<file path="config.mk">
export PLATFORM = ihp-sg13g2
export DESIGN_NAME = snake_dir_ctrl
export DESIGN_NICKNAME = d
export VERILOG_FILES = /design/src/rtl/snake_dir_ctrl_pkg.sv /design/src/rtl/snake_dir_ctrl_dir_fifo.sv /design/src/rtl/snake_dir_ctrl.sv
export SDC_FILE = /design/constraint.sdc
export NUM_CORES = 1
export LEC_CHECK = 0
export ABC_AREA = 0
export BUFFER_PORTS_ARGS = -buffer_cell sg13g2_buf_2
export CORE_MARGIN = 22
export CORE_UTILIZATION = 35
export DETAILED_ROUTE_END_ITERATION = 6
export SLEW_MARGIN = 20
export SYNTH_ARGS = -nofsm -noshare
export SYNTH_HDL_FRONTEND = slang
export SYNTH_SLANG_ARGS = --single-unit
</file>
<file path="constraint.sdc">
create_clock -name clk -period 1.7 [get_ports clk]
set_input_delay 0.34 -clock clk [delete_from_list [all_inputs] [get_ports clk]]
set_output_delay 0.34 -clock clk [all_outputs]
set_load 0.005 [all_outputs]
</file>
<file path="src/rtl/snake_dir_ctrl_pkg.sv">
// Shared encodings for the snake direction controller.
//   dir_e   : movement directions, UP=0 RIGHT=1 DOWN=2 LEFT=3
//   state_e : game-control states, IDLE=0 RUN=1 PAUSE=2 OVER=3
//   is_reversal() : true when two directions point opposite ways
// The body and position logic use the same direction encoding.
package snake_dir_ctrl_pkg;

    typedef enum logic [1:0] {
        DIR_UP    = 2'd0,
        DIR_RIGHT = 2'd1,
        DIR_DOWN  = 2'd2,
        DIR_LEFT  = 2'd3
    } dir_e;

    typedef enum logic [1:0] {
        ST_IDLE  = 2'd0,
        ST_RUN   = 2'd1,
        ST_PAUSE = 2'd2,
        ST_OVER  = 2'd3
    } state_e;

    // Opposite directions differ only in bit 1 (UP/DOWN, RIGHT/LEFT).
    function automatic logic is_reversal(input logic [1:0] a, input logic [1:0] b);
        return (a ^ b) == 2'b10;
    endfunction

endpackage

</file>
<file path="src/rtl/snake_dir_ctrl_dir_fifo.sv">
// Turn queue: 2-bit wide, QDEPTH deep FIFO of pending directions.
// Ports:
//   clk, rst      : clock, synchronous active-high reset
//   push, din     : enqueue din at the tail
//   pop           : dequeue the head (ignored when empty)
//   flush         : empty the queue (wins over push/pop)
//   head, tail    : oldest and newest entries (undefined when count==0)
//   count         : number of stored entries, 0..QDEPTH
// A push and a pop in the same cycle are both honoured; a push into a
// full queue is honoured only when the same-cycle pop frees a slot.
module snake_dir_ctrl_dir_fifo #(
    parameter  int QDEPTH = 2,
    localparam int CW     = $clog2(QDEPTH + 1),
    localparam int PW     = (QDEPTH > 1) ? $clog2(QDEPTH) : 1
) (
    input  logic          clk,
    input  logic          rst,
    input  logic          push,
    input  logic          pop,
    input  logic          flush,
    input  logic [1:0]    din,
    output logic [1:0]    head,
    output logic [1:0]    tail,
    output logic [CW-1:0] count
);

    logic [1:0]    mem_q [QDEPTH];
    logic [1:0]    mem_d [QDEPTH];
    logic [PW-1:0] rd_ptr_q, rd_ptr_d;
    logic [PW-1:0] wr_ptr_q, wr_ptr_d;
    logic [CW-1:0] count_q, count_d;
    logic          do_pop;
    logic          do_push;

    function automatic logic [PW-1:0] ptr_inc(input logic [PW-1:0] p);
        return (p == PW'(QDEPTH - 1)) ? '0 : p + 1'b1;
    endfunction

    function automatic logic [PW-1:0] ptr_dec(input logic [PW-1:0] p);
        return (p == '0) ? PW'(QDEPTH - 1) : p - 1'b1;
    endfunction

    always_comb begin
        do_pop   = pop && (count_q != '0);
        do_push  = push && ((count_q != CW'(QDEPTH)) || do_pop);
        mem_d    = mem_q;
        rd_ptr_d = rd_ptr_q;
        wr_ptr_d = wr_ptr_q;
        count_d  = count_q;
        if (flush) begin
            rd_ptr_d = '0;
            wr_ptr_d = '0;
            count_d  = '0;
        end else begin
            if (do_push) begin
                mem_d[wr_ptr_q] = din;
                wr_ptr_d        = ptr_inc(wr_ptr_q);
            end
            if (do_pop) begin
                rd_ptr_d = ptr_inc(rd_ptr_q);
            end
            unique case ({do_push, do_pop})
                2'b10:   count_d = count_q + 1'b1;
                2'b01:   count_d = count_q - 1'b1;
                default: count_d = count_q;
            endcase
        end
    end

    always_ff @(posedge clk) begin
        if (rst) begin
            for (int i = 0; i < QDEPTH; i++) begin
                mem_q[i] <= 2'd0;
            end
            rd_ptr_q <= '0;
            wr_ptr_q <= '0;
            count_q  <= '0;
        end else begin
            mem_q    <= mem_d;
            rd_ptr_q <= rd_ptr_d;
            wr_ptr_q <= wr_ptr_d;
            count_q  <= count_d;
        end
    end

    assign head  = mem_q[rd_ptr_q];
    assign tail  = mem_q[ptr_dec(wr_ptr_q)];
    assign count = count_q;

endmodule

</file>
<file path="src/rtl/snake_dir_ctrl.sv">
// Snake direction controller: turns debounced key pulses into the movement
// direction and a one-cycle step strobe per move tick, buffering up to
// QDEPTH turns between ticks and owning the IDLE/RUN/PAUSE/OVER state.
// Ports:
//   clk, rst        : clock, synchronous active-high reset
//   key_*_v         : 1-cycle debounced button pulses (up/right/down/left/pause)
//   tick            : 1-cycle move-tick strobe
//   game_over       : collision level from the body logic
//   dir             : current direction (UP=0 RIGHT=1 DOWN=2 LEFT=3)
//   step            : 1-cycle strobe, the cycle after an accepted tick
//   state           : IDLE=0 RUN=1 PAUSE=2 OVER=3 (also the FSM debug view)
//   q_count         : queued turns
//   drop            : 1-cycle pulse, a direction press was rejected
// All outputs are registered.
module snake_dir_ctrl
    import snake_dir_ctrl_pkg::*;
#(
    parameter  int         QDEPTH   = 2,
    parameter  logic [1:0] INIT_DIR = 2'd1,
    localparam int         CW       = $clog2(QDEPTH + 1)
) (
    input  logic          clk,
    input  logic          rst,
    input  logic          key_up_v,
    input  logic          key_right_v,
    input  logic          key_down_v,
    input  logic          key_left_v,
    input  logic          key_pause_v,
    input  logic          tick,
    input  logic          game_over,
    output logic [1:0]    dir,
    output logic          step,
    output logic [1:0]    state,
    output logic [CW-1:0] q_count,
    output logic          drop
);

    state_e        state_q, state_d;
    logic [1:0]    dir_q, dir_d;
    logic          step_q, step_d;
    logic          drop_q, drop_d;

    logic [3:0]    keys;
    logic [1:0]    press_dir;
    logic          press_valid;
    logic          press_multi;

    logic [1:0]    fifo_head;
    logic [1:0]    fifo_tail;
    logic [CW-1:0] fifo_count;
    logic          fifo_push;
    logic          fifo_flush;

    logic          press_live;
    logic          tick_run;
    logic          pop_eff;
    logic [CW-1:0] count_after;
    logic [1:0]    last_dir;
    logic          reject;

    // One-hot press encoder: only a single direction pulse is a press.
    always_comb begin
        keys        = {key_left_v, key_down_v, key_right_v, key_up_v};
        press_valid = 1'b1;
        press_dir   = DIR_UP;
        unique case (keys)
            4'b0001: press_dir = DIR_UP;
            4'b0010: press_dir = DIR_RIGHT;
            4'b0100: press_dir = DIR_DOWN;
            4'b1000: press_dir = DIR_LEFT;
            default: press_valid = 1'b0;
        endcase
        press_multi = (keys != 4'b0000) && !press_valid;
    end

    // Qualification: the pop of a tick happens first, then the press is
    // compared with the newest direction that will exist after that pop.
    always_comb begin
        press_live  = (state_q == ST_IDLE) || ((state_q == ST_RUN) && !game_over);
        tick_run    = (state_q == ST_RUN) && tick && !key_pause_v && !game_over;
        pop_eff     = tick_run && (fifo_count != '0);
        count_after = fifo_count - CW'(pop_eff);
        if (count_after != '0) begin
            last_dir = fifo_tail;
        end else if (pop_eff) begin
            last_dir = fifo_head;
        end else begin
            last_dir = dir_q;
        end
        reject      = (press_dir == last_dir) || is_reversal(press_dir, last_dir) ||
                      (count_after == CW'(QDEPTH));
        fifo_push   = press_live && press_valid && !reject;
        drop_d      = press_live && (press_multi || (press_valid && reject));
        step_d      = tick_run;
    end

    // Game-control FSM plus direction update.
    always_comb begin
        state_d    = state_q;
        dir_d      = dir_q;
        fifo_flush = 1'b0;
        if (pop_eff) begin
            dir_d = fifo_head;
        end
        unique case (state_q)
            ST_IDLE: begin
                if (fifo_push) begin
                    state_d = ST_RUN;
                end
            end
            ST_RUN: begin
                if (game_over) begin
                    state_d    = ST_OVER;
                    fifo_flush = 1'b1;
                end else if (key_pause_v) begin
                    state_d = ST_PAUSE;
                end
            end
            ST_PAUSE: begin
                if (game_over) begin
                    state_d    = ST_OVER;
                    fifo_flush = 1'b1;
                end else if (key_pause_v) begin
                    state_d = ST_RUN;
                end
            end
            ST_OVER: begin
                if (key_pause_v) begin
                    state_d    = ST_IDLE;
                    dir_d      = INIT_DIR;
                    fifo_flush = 1'b1;
                end
            end
            default: state_d = ST_IDLE;
        endcase
    end

    always_ff @(posedge clk) begin
        if (rst) begin
            state_q <= ST_IDLE;
            dir_q   <= INIT_DIR;
            step_q  <= 1'b0;
            drop_q  <= 1'b0;
        end else begin
            state_q <= state_d;
            dir_q   <= dir_d;
            step_q  <= step_d;
            drop_q  <= drop_d;
        end
    end

    snake_dir_ctrl_dir_fifo #(
        .QDEPTH (QDEPTH)
    ) u_dir_fifo (
        .clk   (clk),
        .rst   (rst),
        .push  (fifo_push),
        .pop   (tick_run),
        .flush (fifo_flush),
        .din   (press_dir),
        .head  (fifo_head),
        .tail  (fifo_tail),
        .count (fifo_count)
    );

    assign dir     = dir_q;
    assign step    = step_q;
    assign state   = state_q;
    assign q_count = fifo_count;
    assign drop    = drop_q;

endmodule

</file>
-- After elaboration in Yosys (flattened, before gate mapping)
Index checks and enable logic that the tools add are counted.
- logic and storage cells: 101
- input bits: 9
- output and inout port bits: 8
- register bits after elaboration: 14
- bitwise operators: 5
- equality and inequality tests: 17
- reductions and logical operators: 31
- mux-type cells: 29
- $lt $le $gt $ge: 4
- add/subtract/negate cells: 6
- operator list (operator ; count):
    2-bit 2-to-1 mux ; 17
    1-bit logical AND ; 12
    2-bit equality test, second input constant ; 5
    2-bit one-hot mux with 4 select lines ; 1
    2-bit greater-or-equal comparator, second input constant ; 3
    1-bit 2-to-1 mux ; 6
    3-bit inequality test, second input constant ; 2
    1-bit NOT with 2-bit output ; 3
    2-bit one-hot mux with 3 select lines ; 1
    2-bit nonzero test ; 3
    1-bit logical OR ; 5
    4-bit bitwise mux ; 1
    2-bit by 1-bit equality test with 1-bit output, second input constant ; 2
    4-bit by 1-bit equality test with 1-bit output, second input constant ; 1
    4-bit by 2-bit equality test with 1-bit output, second input constant ; 1
    4-bit by 3-bit equality test with 1-bit output, second input constant ; 1
    4-bit equality test, second input constant ; 1
    1-bit logical NOT ; 4
    2-bit inequality test, second input constant ; 2
    2-bit one-hot mux with 2 select lines ; 1
    4-bit AND reduction ; 1
    4-bit nonzero test ; 1
    2-bit OR reduction ; 2
    4-bit OR reduction ; 1
    14 further kinds ; 15

-- Depth between registers and ports, before layout
- depth after elaboration: 17
- mapped depth: 8
- gate-level depth less buffers: 6

-- Modules after synthesis
From an unflattened synthesis, not the netlist that was laid out.
- cells, all modules: 140
- area, all modules: 1997.6 µm²
- modules (own cells, without submodules) (module ; times used ; area an instance (µm²) ; seq. area each (µm²) ; cells each):
    snake_dir_ctrl ; 1 ; 1157.5 ; 293.9 ; 90
    snake_dir_ctrl_dir_fifo ; 1 ; 840.1 ; 391.9 ; 50

-- Worst setup path after synthesis
No wires, ideal clock.
- path kind: input -> register
- start point: in game_over
- end point: reg u_dir_fifo.mem_q[2] in the netlist's numbering
- slack: 0.180 ns
- stages on the path: 8
- data required time: 1.578 ns
- arrival time: 1.398 ns
- path buffers: 2
- setup time: 0.122 ns
- path through: or2_1 buf_1 o21ai_1 a21o_2 buf_8 nand4_1 a21oi_2 mux2_1
- longest elaborated chain between the ends: 14
- elaborated cells between the ends (all ways): 24
- classes of those cells: 1 x add/sub; 3 x eq/ne; 4 x mux; 2 x bitwise; 14 x reduce/logical
- ends and longest elaborated chain (item ; RTL line ; text):
    start, declared ; snake_dir_ctrl.sv:30 ; input logic game_over,
    1-bit logical NOT ; snake_dir_ctrl.sv:79, snake_dir_ctrl.sv:80 ;
    1-bit logical AND ; snake_dir_ctrl.sv:80 ; tick_run = (state_q == ST_RUN) && tick && !key_pause_v && !game_over;
    1-bit logical AND ; snake_dir_ctrl_dir_fifo.sv:44, snake_dir_ctrl.sv:81 ;
    2-bit by 1-bit subtractor with 2-bit output ; snake_dir_ctrl.sv:82 ; count_after = fifo_count - CW'(pop_eff);
    2-bit nonzero test ; snake_dir_ctrl.sv:83 ; if (count_after != '0) begin
    2-bit 2-to-1 mux ; snake_dir_ctrl.sv:83 ;
    2-bit XOR ; snake_dir_ctrl_pkg.sv:24 ; return (a ^ b) == 2'b10;
    2-bit equality test ; snake_dir_ctrl_pkg.sv:24 ;
    1-bit logical OR (2 in series) ; snake_dir_ctrl.sv:90 ; reject = (press_dir == last_dir) || is_reversal(press_dir, last_dir) ||
    1-bit logical NOT ; snake_dir_ctrl.sv:92 ; fifo_push = press_live && press_valid && !reject;
    1-bit logical AND ; snake_dir_ctrl.sv:92 ;
    1-bit logical AND ; snake_dir_ctrl_dir_fifo.sv:45 ; do_push = push && ((count_q != CW'(QDEPTH)) || do_pop);
    2-bit AND reduction (no source line) * ; -- ;
    end signal, assigned ; snake_dir_ctrl_dir_fifo.sv:79 ; mem_q <= mem_d;
    end, declared ; snake_dir_ctrl_dir_fifo.sv:27 ; logic [1:0] mem_q [QDEPTH];
Every way passes the cells marked *; elsewhere a longest branch is shown, timed or not.
A chain may end at the register's enable or synchronous reset.

-- Worst setup path in the final report
- start point: reg state_q[0], in the netlist state[0]
- end point: reg u_dir_fifo.mem_q[2] in the netlist's numbering
- longest elaborated chain between the ends: 16
- elaborated cells between the ends (all ways): 29
- classes of those cells: 1 x add/sub; 6 x eq/ne; 3 x mux; 2 x bitwise; 17 x reduce/logical
- ends and longest elaborated chain (item ; RTL line ; text):
    start, declared ; snake_dir_ctrl.sv:38 ; state_e state_q, state_d;
    start signal, assigned ; snake_dir_ctrl.sv:145 ; state_q <= state_d;
    2-bit by 1-bit equality test with 1-bit output ; snake_dir_ctrl.sv:79, snake_dir_ctrl.sv:80, snake_dir_ctrl.sv:105 ;
    1-bit logical AND (3 in series) ; snake_dir_ctrl.sv:80 ;
    1-bit logical AND ; snake_dir_ctrl_dir_fifo.sv:44, snake_dir_ctrl.sv:81 ;
    2-bit by 1-bit subtractor with 2-bit output ; snake_dir_ctrl.sv:82 ;
    2-bit nonzero test ; snake_dir_ctrl.sv:83 ;
    2-bit 2-to-1 mux ; snake_dir_ctrl.sv:83 ;
    2-bit XOR ; snake_dir_ctrl_pkg.sv:24 ;
    2-bit equality test ; snake_dir_ctrl_pkg.sv:24 ;
    1-bit logical OR (2 in series) ; snake_dir_ctrl.sv:90 ;
    1-bit logical NOT ; snake_dir_ctrl.sv:92 ;
    1-bit logical AND ; snake_dir_ctrl.sv:92 ;
    1-bit logical AND ; snake_dir_ctrl_dir_fifo.sv:45 ;
    2-bit AND reduction (no source line) * ; -- ;
Marked as above.

==> out/results.tsv <==
metric	value	unit
Routed WL per cell	20.35	um
Clock Latency Late Sink	180	ps
Max Clk Rate	681.1	MHz
Area contributors post-synth	dfrbpq_1 (38%), o21ai_1 (7.5%), mux2_1 (6.0%)	
H-tree depth	1	
Hold EP	state[1]	
DR vias/cell	5.904	
layout cell share with drive strength beyond 1	15.38	%
DRT Pass-1 Iters	4	
hold crit path type	in -> reg	
Peak VDD IR	0.002699	V
Synth Instances	122	
status	finished, final reports clean	
CTS Sinks	14	
Net count, final	167	
initial antenna violation count	0	
RSZ-0062 raised after global routing	no	
Post-Syn Area	1825	um^2
Util after Layout	42.52	%
first-pass GRT wire length	5558	um
worst reg2reg path depth	7	
Initial DRC Count	94	
fin crit share	86.37	%
hold path start	rst	
Ys Warns	1	
Die Width	116.2	um
slowest stage cell, crit path	dfrbpq_1	
HPWL after DPL	2562	um
Remaining DRCs	0	
Mean Syn Cell Area	14.96	um^2
Worst Clk Skew	6.577	ps
Tot Pwr	0.0007612	W
Die H	116.2	um
Synth top cells by count	o21ai_1 (15), dfrbpq_1 (14), nor2b_1 (10)	
CP Launch Point	state[0]	
Tightest Pin Transition	396.3	ps
Top-Level Pins	17	
# rows	18	
Worst Setup Path Type	reg -> reg	
Synth top area share	37.58	%
Final ANT Viol Nets	0	
CTS tree	built	
GRT Total Usage	3.493	%
crit-path cells	nand3b_1 > o21ai_1 > and2_1 > nand4_1 > buf_1 > a21oi_2 > mux2_1	
Placer Congestion	0.5118	
TNS Setup	0	ps
tap cells	0	
Metal4 wire length	50	um
Metal2 wire length	1622	um
worst-path maximum fanout	6	
total CTS buffers	3	
Synth Flop Type	dfrbpq_1	
sequential area share after synthesis	37.58	%
grt ovf	0	
postcts setup bufs	0	
Clock Path Buffers	2	
FF+latch count, synth	14	
fillcell total	318	
max cap viols	0	
max incr delay on CP	220	ps
Diodes inserted	0	
Rel. slew slack	84.20	%
final cell count without fillers	156	
IO buf count	16	
Placed Cells	153	
Min Hold Slack	298.9	ps
leakage	181.8	nW
Tmin final	1468	ps
Cell Pwr Density	365.5	nW/um^2
flop2flop setup slack	230	ps
leading area contributor after synthesis	dfrbpq_1	
Initial Utilization	37.26	%
P&R area growth vs syn	14.12	%
Hold Fails Final Rpt	0	
largest net degree at the start of global routing	9	
worst hold stages	2	
fin. max-slew vios	0	
Worst Path Arrival	1530	ps
Routed Metal3 length	1501	um
Hold Buf Count CTS	0	
synth unique cells	34	
final wirelength	3175	um
pins over their fanout limit	0	
CP endpoint kind	register	
startpoint types	register	
count leader, synth	o21ai_1	
R2R Path Start	state[0]	
CORE AREA	4899	um^2
worst r2r dst	u_dir_fifo.mem_q[2]	
Final setup viols	0	
Reg clk slew, reported paths	50	ps
routed vias	921	
Die ar.	13510	um^2
vias in the first global route	974	
# resized after CTS	0	
Crit path required time	1760	ps
root buf cell	buf_4	
## sequential cells by signal (all words and copies together) (netlist names)
register and flops:
u_dir_fifo.count 2, u_dir_fifo.wr_ptr_q 1, u_dir_fifo.rd_ptr_q 1, drop 1
step 1, u_dir_fifo.mem_q 4, state 2, dir 2
## kinds of logic (layout without fill, tap and decap cells)
family	after synthesis	count (layout)	synth area share, %
xor gates and xnor gates	4	4	3.181
AOI/OAI and AO/OA	34	34	19.18
muxes	6	6	5.964
DFF	14	14	37.58
and+or+nand+nor	53	53	28.03
other	1	14	0.3976
buffers and inverters	10	31	5.666
## worst max-delay path by stage
| stage | cells after the start | slack (ps) | end |
|---|---|---|---|
| floorplan | 8 | 180 | u_dir_fifo.mem_q[2] |
| global placement | 8 | 100 | u_dir_fifo.mem_q[2] |
| detailed placement | 8 | 110 | u_dir_fifo.mem_q[2] |
| CTS | 7 | 250 | u_dir_fifo.mem_q[2] |
| global route | 7 | 60 | state[0] |
| finish | 7 | 230 | u_dir_fifo.mem_q[2] |
## power by group
part | internal [W] | total (W) | switching (W)
combinational | 0.0000665 | 0.000147 | 0.0000805
clock | 0.0000652 | 0.000131 | 0.0000658
sequential | 0.000470 | 0.000483 | 0.0000129
## area by class of cell
class | count | area (um^2) | share of cell area (%)
Multi-Input combinational cell | 97 | 1029 | 49.39
Inverter | 5 | 27.22 | 1.307
Sequential cell | 14 | 685.8 | 32.93
Tie cell | 14 | 101.6 | 4.878
Clock buffer | 3 | 43.55 | 2.091
Timing Repair Buffer | 23 | 196.0 | 9.408
## metal layers
| layer | track usage (%) | vias to the layer above | share of wire, % |
|---|---|---|---|
| Metal5 | 0 | - | 0 |
| Metal1 | - | 503 | - |
| Metal3 | 5.803 | 12 | 47 |
| Metal2 | 8.499 | 406 | 51 |
| Metal4 | 0 | 0 | 1.6 |
## critical path: cells and delay by family (launching register included)
family | cells | cell delay, ps
simple gates | 3 | 500
buf+inv | 1 | 140
mux | 1 | 170
flops | 1 | 220
compound gates | 2 | 310
## placed cells by master, fill, tap and decap left out, drive strengths merged, types with 5 or more instances in the layout
master  Yosys  final
mux2        6      6
nor2        9      9
a21oi      10     10
buf         5     26
inv         5      5
o21ai      15     15
nor2b      10     10
dfrbpq     14     14
tiehi       1     14
nand2       8      8
## per-stage QoR
| stage | instance area (um^2) | setup WS (ps) |
|---|---|---|
| floorplan | 1920 | 180.1 |
| detailed placement | 2039 | 105.7 |
| global route | 2083 | 61.57 |
| CTS | 2083 | 253.5 |
| global placement | 2039 | 104.0 |
| finish | 2083 | 231.7 |
Power figures use the tool's default switching activity.
